$ cat src/rtl/counter_16.sv
`default_nettype none
// ============================================================================
// Module   : counter_16
// Purpose  : Event counter advanced by each rising edge of a slow,
//            asynchronous increment strobe (e.g. a debounced pushbutton).
//            The strobe is synchronised into the clk domain, edge detected,
//            and each detected edge adds one to the count.
// Ports    : clk      - system clock, all state updates on its rising edge
//            reset_n  - synchronous reset, ACTIVE HIGH (1 = reset)
//            inc      - asynchronous increment strobe (level)
//            count    - registered count value, WIDTH bits
//            wrap     - registered one-cycle pulse on all-ones -> 0 rollover
// Revision : 1.0 - initial release
// ============================================================================
module counter_16 #(
  parameter int WIDTH       = 16,
  parameter int SYNC_STAGES = 2,   // synchroniser depth, must be >= 2
  parameter int SATURATE    = 0    // 0 = wrap at all-ones, 1 = hold at all-ones
) (
  input  logic             clk,
  input  logic             reset_n,  // active HIGH despite the suffix
  input  logic             inc,
  output logic [WIDTH-1:0] count,
  output logic             wrap
);

  localparam logic [WIDTH-1:0] c_ALL_ONES = {WIDTH{1'b1}};
  localparam logic [WIDTH-1:0] c_ONE      = {{(WIDTH-1){1'b0}}, 1'b1};

  logic [SYNC_STAGES-1:0] sync_q;
  logic [SYNC_STAGES-1:0] sync_d;
  logic                   prev_q;
  logic                   prev_d;
  logic [WIDTH-1:0]       count_q;
  logic [WIDTH-1:0]       count_d;
  logic                   wrap_q;
  logic                   wrap_d;
  logic                   pulse;
  logic [WIDTH-1:0]       ovf_count;
  logic                   ovf_wrap;

  // Shift chain: inc enters at bit 0, the settled value leaves at the top.
  assign sync_d = {sync_q[SYNC_STAGES-2:0], inc};
  assign prev_d = sync_q[SYNC_STAGES-1];

  // One-cycle pulse on a low-to-high transition of the synchronised strobe.
  assign pulse  = sync_q[SYNC_STAGES-1] & ~prev_q;

  // Result of an increment taken at all-ones, chosen at elaboration time.
  generate
    if (SATURATE != 0) begin : g_saturate
      assign ovf_count = c_ALL_ONES;
      assign ovf_wrap  = 1'b0;
    end else begin : g_wrap
      assign ovf_count = '0;
      assign ovf_wrap  = 1'b1;
    end
  endgenerate

  always_comb begin
    count_d = count_q;
    wrap_d  = 1'b0;
    if (pulse) begin
      if (count_q == c_ALL_ONES) begin
        count_d = ovf_count;
        wrap_d  = ovf_wrap;
      end else begin
        count_d = count_q + c_ONE;
      end
    end
  end

  // Reset also clears the synchroniser and edge history, so any edge in
  // flight is discarded and a strobe held high through release counts once.
  always_ff @(posedge clk) begin
    if (reset_n) begin
      sync_q  <= '0;
      prev_q  <= 1'b0;
      count_q <= '0;
      wrap_q  <= 1'b0;
    end else begin
      sync_q  <= sync_d;
      prev_q  <= prev_d;
      count_q <= count_d;
      wrap_q  <= wrap_d;
    end
  end

  assign count = count_q;
  assign wrap  = wrap_q;

endmodule
`default_nettype wire

$ cat config.mk
export PLATFORM = ihp-sg13g2
export DESIGN_NAME = counter_16
export DESIGN_NICKNAME = d
export VERILOG_FILES = /design/src/rtl/counter_16.sv
export SDC_FILE = /design/constraint.sdc
export NUM_CORES = 1
export LEC_CHECK = 0
export BUFFER_PORTS_ARGS = -buffer_cell sg13g2_buf_2
export CORE_AREA = 24 24 87 90
export CTS_BUF_LIST = sg13g2_buf_4
export CTS_CLUSTER_SIZE = 5
export DETAILED_ROUTE_END_ITERATION = 7
export DIE_AREA = 0 0 111 114
export GPL_TIMING_DRIVEN = 0
export PLACE_DENSITY = 0.73
export SLEW_MARGIN = 10
export SYNTH_ARGS = -nofsm -noshare
export SYNTH_HDL_FRONTEND = slang
export SYNTH_SLANG_ARGS = --single-unit
$ cat constraint.sdc
create_clock -name clk -period 1.1 [get_ports clk]
set_input_delay 0.055 -clock clk [delete_from_list [all_inputs] [get_ports clk]]
set_output_delay 0.055 -clock clk [all_outputs]
set_load 0.02 [all_outputs]
**Word level (Yosys, flattened, before mapping)**

Index checks and enable logic that the tools add are counted.

- Equal/unequal tests: 1
- Reduce and logical (&&, ||, !) cells: 1
- Bitwise operators: 3
- Muxes and demuxes: 2
- Add/subtract/negate cells: 1

Operators by type and width:

| operator | number |
|---|---|
| 16-bit by 1-bit adder with 16-bit output, second input constant | 1 |
| 16-bit == test, second input constant | 1 |
| 16-bit two-way mux | 1 |
| 1-bit inverter | 2 |
| 2-bit OR reduction | 1 |
| 1-bit bitwise AND | 1 |
| 1-bit two-way mux | 1 |

- Register bits: 20
- Output and inout bits: 17
- Bits of input ports: 3

**Depth between registers and ports, before layout**

Gate-level depths: netlist of the first run.

- Depth after elaboration: 4
- Gate-level depth with buffers: 5

**Worst setup path after synthesis of the first run**

Ideal clock, no wire load.

- Path type: register to register
- Start point: register count_q[5] (netlist: count[5])
- End point: register count_q[15] (netlist: count[15])
- Setup time: 0.122 ns
- Cell stages (with the launch flop): 6
- Data required time: 0.978 ns
- Buffers on the path: 1
- Clock period less this slack: 1.137 ns
- Path slack: -0.037 ns
- Arrival: 1.015 ns
- Cell sequence: dfrbpq_1 > and4_1 > buf_4 > nand4_1 > nor3_2 > mux2_1

- Longest elaborated chain between the ends: 2
- Elaborated cells between the ends (all ways): 3

Ends and longest elaborated chain:

| item | line | source |
|---|---|---|
| start: declaration | 34 | `logic [WIDTH-1:0] count_q;` |
| start signal: assignment | 84 | `count_q <= count_d;` |
| 16-bit by 1-bit adder with 16-bit output or 16-bit == test (tied branches) | 68, 64 |  |
| 16-bit two-way mux * | 64 | `if (count_q == c_ALL_ONES) begin` |

Mark *: on every way between the ends. The rest lies on a longest branch, timed or not.
A chain may end at the register's enable or synchronous reset.

**Worst setup path after layout of the first run**

- Start point: register sync_q[1]
- End point: register count_q[12] (netlist: count[12])

- Longest elaborated chain between the ends: 1

Ends and longest elaborated chain:

| item | line | source |
|---|---|---|
| start: declaration | 30 | `logic [SYNC_STAGES-1:0] sync_q;` |
| start signal: assignment | 82 | `sync_q <= sync_d;` |
| 1-bit bitwise AND | 47 | `assign pulse = sync_q[SYNC_STAGES-1] & ~prev_q;` |

No other way between the ends.

==> results of run 1 <==
## logic make-up (layout without fill, tap and decap cells)
family                 after synthesis  in the layout  synth area share, %
AO/OA/AOI/OAI                       16             16                8.188
flip-flops                          20             20                55.27
buffers and inverters               10             61                5.322
AND/OR/NAND/NOR                     42             42                23.85
other                                1             20               0.4094
XOR/XNOR                             6              6                4.913
multiplexers                         2              2                2.047
## worst register-to-register path, stage delays in order, from the launching register on
cell and delay (ps):
dfrbpq_2 190, nor2b_2 120, buf_2 90, and4_1 160, buf_8 80, buf_1 70, nand4_1 130, a21oi_1 110
## cell type report
cell class | instances | area (sq um)
plain buffers | 3 | 38.10
clock buffers | 5 | 72.58
clock inverters | 3 | 16.33
fillers | 206 | 1393
inverters | 5 | 27.22
multi-input cells | 66 | 698.5
flip-flops and latches | 20 | 996.1
tie cells | 20 | 145.2
repair buffers | 45 | 415.5
## registers in the layout, summed over array words and instances (netlist names)
signal,count
count,16
sync_q,2
prev_q,1
wrap,1
## per-layer routing
metal | global-route usage (%) | part of all wire, % | vias to the layer above
Metal1 | - | - | 470
Metal2 | 9.256 | 55 | 374
Metal3 | 6.081 | 44 | 14
Metal4 | 0 | 1.5 | 0
Metal5 | 0 | 0 | -
## metrics by stage
| step | setup slack, ps | utilization, % |
|---|---|---|
| 2_1_floorplan | 35.94 | - |
| 3_3_place_gp | -5.813 | 54.96 |
| 3_5_place_dp | -147.0 | 55.73 |
| 4_1_cts | 0.3672 | 61.02 |
| 5_1_grt | -44.25 | 63.36 |
| 6_report | 27.88 | 63.36 |
## final timing paths
| path | start | end | depth (start not counted) |
|---|---|---|---|
| min reg2reg | sync_q[0] | sync_q[1] | 1 |
| max | sync_q[1] | count[12] | 7 |
| max reg2reg | sync_q[1] | count[12] | 7 |
| min | reset_n | wrap | 3 |
## cells in the final DEF (no fill, tap or decap)
master         Yosys  routed
buf_2              0      23
buf_1              2      22
tiehi              1      20
dfrbpq_1          20      11
dfrbpq_2           0       9
o21ai_1            8       8
inv_1              5       8
nor2_1             7       7
nand4_1            7       7
a21oi_1            8       7
nor2b_1            6       6
nand2_1            5       5
buf_4              2       5
xnor2_1            4       4
nand3_1            3       3
xor2_1             2       2
and2_1             3       2
and4_1             2       2
and3_1             2       2
nand3b_1           2       2
or3_1              2       2
mux2_1             2       2
nor2b_2            1       1
and2_2             0       1
buf_8              1       1
or4_2              1       1
a21oi_2            0       1
nor3_2             1       1
buf_16             0       1
dlygate4sd3_1      0       1
## power by group
part / switching [mW] / internal, mW
registers: 0.00258 / 0.992
logic: 0.0228 / 0.0145
clock network: 0.164 / 0.175
total: 0.189 / 1.18
## timing repair
item,in CTS,in global routing
gates resized for setup,7,10
pin swaps,3,7
hold endpoints to repair,0,1
endpoints found under the setup margin,8,11
setup buffers,11,13
hold buffers,0,1
==> results.cfg, run 1 <==
[global_route]
grt_usage_pct = 3.730
antenna_found_initial = 0
grt_max_degree = 9
grt_pass1_vias = 803
grt_pass1_wl_um = 4989
grt-ovfl-total = 0

[drt]
num_vias = 858
routed_wl_um = 3298
routed_via_density = 5.138
wl_metal4_um = 51
first_pass_iters = 4
drcViolationCount = 0
routedLengthmetal2_um = 1812
wl_metal3_um = 1435
antenna_left = 0
drtIter0Drc = 27
wl_per_cell_um = 19.75

[die]
die_h_um = 114
initial_core_util_pct = 46.61
core_sq_um = 3803
tapCellCount = 0
row_count = 16
die_w_um = 111
fp.dieArea_sq_um = 12650
pin_count = 20

[logic_synthesis]
synth_top_area_cell = dfrbpq_1
yosysMostFrequentCell = dfrbpq_1
ys_warn_count = 1
synth_top_area_share_pct = 55.27
synth_area_leaders = dfrbpq_1 (55%), nand4_1 (4.3%), a21oi_1 (4.1%), o21ai_1 (4.1%), xnor2_1 (3.3%)
synth_flop_cell = dfrbpq_1
ys_seq_elements = 20
syn_area_per_cell_sq_um = 18.27
synth_seq_area_share_pct = 55.27
netlist_instances = 97
syn_area_sq_um = 1773
ys_types = 24
yosys-top-cells-count = dfrbpq_1 (20), a21oi_1 (8), o21ai_1 (8)

[clocking]
cts_sinks = 20
numCtsBuffers = 5
clock_path_buffers = 2
clock_latency_ps = 190
htree_num_levels = 2
cts-root-buf = buf_4
clk_pin_slew_ps = 40
cts_tree = done

[sta]
hold_violations = 0
clock.fmax_ghz = 0.9327
holdWs_ps = 75.21
slew_headroom_pct = 93.04
fin_crit_ps = 1072
clock_skew_ps = 2.262
rsz0062_at_grt = yes
max_slew.worst_pin.slew_ps = 174.6
slew_viol_final = 0
setup_viol = 0
setup_tns_ps = 0
drv_fanout = 0
period_share_pct = 97.47

[critical_path]
cp_num_buf_inv = 3
worstPathCellList = nor2b_2 -> buf_2 -> and4_1 -> buf_8 -> buf_1 -> nand4_1 -> a21oi_1
r2r_slack_ps = 30
worst-endpoint-arrival_ps = 1130
end_kind = flop
critPathKind = reg2reg
critPathTopFamily = simple AND/OR/NAND/NOR gates
crit_required_ps = 1160
critPathMaxFanout = 5
max_stage_delay_ps = 190
crit_path_top_delay_cell = dfrbpq_2
crit_path_start_kind = flop

[placement]
post-dp-hpwl_um = 2313
dpl_cell_area_sq_um = 2119
io_buffers = 19
dp_cells = 139
gp_congestion = 0.4957

[cells_and_area]
finalInstanceArea_sq_um = 2410
nets = 169
num_antenna_cells = 0
area_growth_pct = 35.93
drive_above_1_share_pct = 26.35
finalNonFillerCells = 167

[power_and_ir_drop]
p_leak_nw = 98.04
vdd_drop_max_uv = 5608
power_mw = 1.371
p_per_area_nw_per_um2 = 568.8

[flow_run]
cap_violations = 0

[hold_path]
hold_class = in2reg

[status]
outcome = finished, final reports clean
Power figures use the tool's default switching activity.
==> inputs of run 2 (changes only) <==
- ABC_CLOCK_PERIOD_IN_PS: not set -> 1200
- CORE_AREA: 24 24 87 90 -> not set
- CORE_MARGIN: not set -> 24
- CORE_UTILIZATION: not set -> 40
- DIE_AREA: 0 0 111 114 -> not set
- PLACE_DENSITY: 0.73 -> 0.64
- clock period: 1.1 -> 1.2 ns (I/O delays scaled with it)
==> run 2 against run 1 <==
Against the previous run:
- count of clock-buffer cells in the layout did not move
- core utilization fell by 7.0 points
- global-route usage is 0.32 points lower
- sequential cell count unchanged
- combinational power shrank 19%
- largest power group unchanged
- sequential share of layout area grew 2.4 points
- clock power fell by 14%
==> results.cfg, run 2 (synthesized netlist as in run 1, its figures left out) <==
[sta]
slew_headroom_pct = 92.97
drv_fanout = 0
hold_violations = 0
period_share_pct = 94.91
clock_skew_ps = 1.358
clock.fmax_ghz = 0.8781
slew_viol_final = 0
max_slew.worst_pin.slew_ps = 176.3
setup_viol = 0
fin_crit_ps = 1139

[placement]
gp_congestion = 0.4720
dp_cells = 139
io_buffers = 19
post-dp-hpwl_um = 2258

[cells_and_area]
largest_reg_flops = 16
finalNonFillerCells = 150
final_cell_mix = buf_2 (21), tiehi (20), dfrbpq_1 (16)
nets = 155
drive_above_1_share_pct = 25.33
area_growth_pct = 27.33
final_common_cell = buf_2
num_antenna_cells = 0

[clocking]
htree_num_levels = 2
clk_pin_slew_ps = 40
cts-root-buf = buf_4
hold_buffers = 0
cts_sinks = 20
cts_tree = done
clock_latency_ps = 180
numCtsBuffers = 5
clock_path_buffers = 2

[global_route]
antenna_found_initial = 0
grt_max_degree = 9
grt-ovfl-total = 0
grt_pass1_vias = 777
grt_usage_pct = 3.413
grt_pass1_wl_um = 4694

[die]
core_sq_um = 4006
fp.dieArea_sq_um = 13130
tapCellCount = 0
die_h_um = 114.6
pin_count = 20
row_count = 16
die_w_um = 114.6
initial_core_util_pct = 44.25

[critical_path]
r2r_slack_ps = 60
crit_path_start_kind = flop
r2r_cells = 7
crit_required_ps = 1270
critPathMaxFanout = 8
critPathKind = reg2reg
r2r_end = count[15]
end_kind = flop
worst-endpoint-arrival_ps = 1210
reg2reg_from = count[5]

[drt]
first_pass_iters = 4
antenna_left = 0
routed_via_density = 5.213
routed_wl_um = 3004
wl_per_cell_um = 20.03
drcViolationCount = 0
num_vias = 782
drtIter0Drc = 23

[flow_run]
cap_violations = 0

[hold_path]
hp-start = inc
min_to = sync_q[0]
hold_depth = 2
hold_class = in2reg

[power_and_ir_drop]
vdd_drop_max_uv = 2796
power_mw = 1.232
p_leak_nw = 119.5
p_per_area_nw_per_um2 = 546.0

[status]
outcome = finished, final reports clean
[run 2: cell types whose count changed in the layout (fill, tap and decap cells not counted)]
cell / delta
buf_1: -13
dfrbpq_1: +5
dfrbpq_2: -5
inv_1: -3
buf_2: -2
buf_4: +2
a21oi_1: +1
a21oi_2: -1
buf_16: -1
buf_8: +1
dlygate4sd3_1: -1
[run 2: report_power, final]
part           total (mW)  switching, mW  internal, mW
Sequential          0.910        0.00223         0.908
Clock               0.292          0.139         0.153
Combinational      0.0301         0.0199        0.0102
[run 2: worst max-delay path by stage]
| stage | start | to | depth (start not counted) |
|---|---|---|---|
| after detailed placement | count[5] | count[15] | 6 |
| after CTS | sync_q[1] | count[8] | 6 |
| final | count[5] | count[15] | 7 |
| after global placement | count[5] | count[15] | 5 |
| after floorplan | count[5] | count[15] | 5 |
| after global routing | count[0] | count[10] | 6 |
[run 2: layer usage]
layer / up-vias / wire length (um) / part of all wire, % / global-route usage (%)
Metal1: 438 / - / - / -
Metal2: 338 / 1659 / 55 / 8.235
Metal3: 6 / 1310 / 44 / 5.705
Metal4: 0 / 34 / 1.1 / 0
Metal5: - / 0 / 0 / 0
[run 2: cell type report]
cell class | count | area (sq um)
tie | 20 | 145.2
timing repair buffer | 29 | 264.9
clock buffer | 5 | 72.58
multi-input combinational | 66 | 693.1
sequential | 20 | 987.0
inverter | 5 | 27.22
buffer | 5 | 67.13
fill | 223 | 1749
[run 2: repair_timing]
action / CTS / global route
setup buffers: 3 / 3
setup endpoints to repair: 8 / 7
pin swaps: 1 / 2
resized for setup: 1 / 8
[run 2: metrics by stage]
step / hold slack, ps / setup WS, ps / TNS, ps / util, % / instance area [sq um]
after floorplan: 150.1 / 63.04 / 0 / - / 1911
after global placement: 215.5 / 19.34 / 0 / 51.99 / 2083
after detailed placement: 220.1 / -62.41 / -165.9 / 52.72 / 2112
after CTS: 20.31 / 7.233 / 0 / 55.16 / 2210
after global routing: 13.74 / -2.700 / -2.700 / 56.34 / 2257
final: 24.94 / 61.14 / 0 / 56.34 / 2257
[run 2: critical path, cell delays in order, from the launching register on]
cell	delay (ps)
dfrbpq_2	200
buf_8	80
and4_1	130
buf_4	110
nand4_1	110
buf_2	110
nor3_2	110
mux2_1	180
==> inputs of run 3 (changes only) <==
- CELL_PAD_IN_SITES_DETAIL_PLACEMENT: not set -> 2
- CELL_PAD_IN_SITES_GLOBAL_PLACEMENT: not set -> 2
- CORE_ASPECT_RATIO: not set -> 0.9
- CORE_UTILIZATION: 40 -> 38
- PLACE_DENSITY: 0.64 -> 0.84
==> run 3 against run 2 <==
Against the previous run:
- worst hold slack hardly changed
- via count is 6.0% higher
- critical path depth stayed put
- cell count is 1.3% higher
- clock power is 2% higher
- fmax is 1.5% lower
- combinational power is 8.3% higher
- cell area is 1.1% higher
- sequential share of layout area is 0.49 points lower
==> results.cfg, run 3 (synthesized netlist as in run 1, its figures left out) <==
[drt]
routed_via_density = 5.454
first_pass_iters = 4
wl_metal4_um = 133
num_vias = 829
antenna_left = 0
drtIter0Drc = 59
routed_wl_um = 4082
wl_per_cell_um = 26.86
drcViolationCount = 0
wl_metal3_um = 1493
routedLengthmetal2_um = 2455

[die]
die_w_um = 120.0
pin_count = 20
row_count = 16
initial_core_util_pct = 40.98
die_h_um = 112.8
fp.dieArea_sq_um = 13530
tapCellCount = 0
core_sq_um = 4326

[sta]
setup_tns_ps = 0
drv_fanout = 0
hold_violations = 0
period_share_pct = 96.39
clock_skew_ps = 4.602
setup_viol = 0
slew_headroom_pct = 90.92
fin_crit_ps = 1157
max_slew.worst_pin.slew_ps = 227.8
slew_viol_final = 0
clock.fmax_ghz = 0.8645

[critical_path]
crit_path_start_kind = flop
max_stage_delay_ps = 200
worstPathCellList = buf_8 -> and4_1 -> buf_8 -> nand4_1 -> buf_2 -> nor3_2 -> mux2_1
worst_path_most_repeated_cell = buf_8
crit_path_top_delay_cell = dfrbpq_2
end_kind = flop
cp_num_buf_inv = 3
critPathKind = reg2reg
critPathTopFamily = simple AND/OR/NAND/NOR gates
crit_required_ps = 1270
worst-endpoint-arrival_ps = 1230
critPathMaxFanout = 8

[global_route]
grt_pass1_vias = 906
antenna_found_initial = 0
grt_max_degree = 9
grt_usage_pct = 4.248
grt-ovfl-total = 0
grt_pass1_wl_um = 6040

[cells_and_area]
final_cell_mix = buf_2 (22), tiehi (20), dfrbpq_1 (16)
drive_above_1_share_pct = 25.66
num_antenna_cells = 0
largest_reg_flops = 16
finalInstanceArea_sq_um = 2283
utilization_pct = 52.77
area_growth_pct = 28.76
final_common_cell = buf_2
nets = 157

[power_and_ir_drop]
p_per_area_nw_per_um2 = 543.0
vdd_drop_max_uv = 9257
p_leak_nw = 135.6

[clocking]
clock_latency_ps = 190
htree_num_levels = 2
clock_path_buffers = 2
cts-root-buf = buf_4
clk_pin_slew_ps = 40
cts_tree = done
cts_sinks = 20
numCtsBuffers = 5

[placement]
io_buffers = 19
gp_congestion = 0.4865
dpl_cell_area_sq_um = 2112
post-dp-hpwl_um = 3012

[hold_path]
hold_class = in2reg

[status]
outcome = finished, final reports clean

[flow_run]
cap_violations = 0
## run 3: cell count changes in the layout (fill, tap and decap cells not counted)
cell   change
buf_8      +1
buf_1      +1
buf_4      -1
buf_2      +1
## run 3: final cells by class
| cell class | instances | area [sq um] |
|---|---|---|
| Buffer | 5 | 76.20 |
| Clock buffer | 5 | 72.58 |
| Fill cell | 277 | 2043 |
| Inverter | 5 | 27.22 |
| Multi-Input combinational cell | 66 | 693.1 |
| Sequential cell | 20 | 987.0 |
| Tie cell | 20 | 145.2 |
| Timing Repair Buffer | 31 | 281.2 |
## run 3: layer usage
metal	up-vias	GRT usage, %	part of all wire [%]
Metal1	440	-	-
Metal2	375	11.48	60
Metal3	14	5.739	37
Metal5	-	0	0
Metal4	0	0.5652	3.3
## run 3: worst paths after layout
check	from	endpoint	slack, ps	depth (start not counted)
min reg2reg	sync_q[0]	sync_q[1]	270	1
max reg2reg	count[5]	count[15]	40	7
max	count[5]	count[15]	40	7
min	inc	sync_q[0]	20	2
## run 3: per-stage QoR
| stage | setup WS [ps] | std cells | hold WS [ps] | power, mW |
|---|---|---|---|---|
| after floorplan | 63.04 | 116 | 150.1 | 0.9385 |
| after global placement | -16.96 | 135 | 214.7 | 0.9462 |
| after detailed placement | -136.8 | 139 | 218.5 | 0.9505 |
| after CTS | 2.682 | 146 | 18.90 | 1.245 |
| after global routing | -31.05 | 152 | 11.98 | 1.280 |
| final | 43.33 | 152 | 24.50 | 1.239 |
## run 3: repair_timing
item | in CTS | in global routing
pin swaps | 2 | 1
endpoints found under the setup margin | 8 | 8
hold buffers | 0 | 0
gates resized for setup | 1 | 10
setup buffers | 2 | 6
## run 3: worst register-to-register path, stage by stage (launching register included)
cell	delay (ps)
dfrbpq_2	200
buf_8	80
and4_1	150
buf_8	80
nand4_1	90
buf_2	120
nor3_2	140
mux2_1	180
## run 3: power by group
group,internal [mW],switching (mW)
Combinational,0.0105,0.0221
Clock,0.153,0.143
Sequential,0.908,0.00240
Total,1.07,0.168
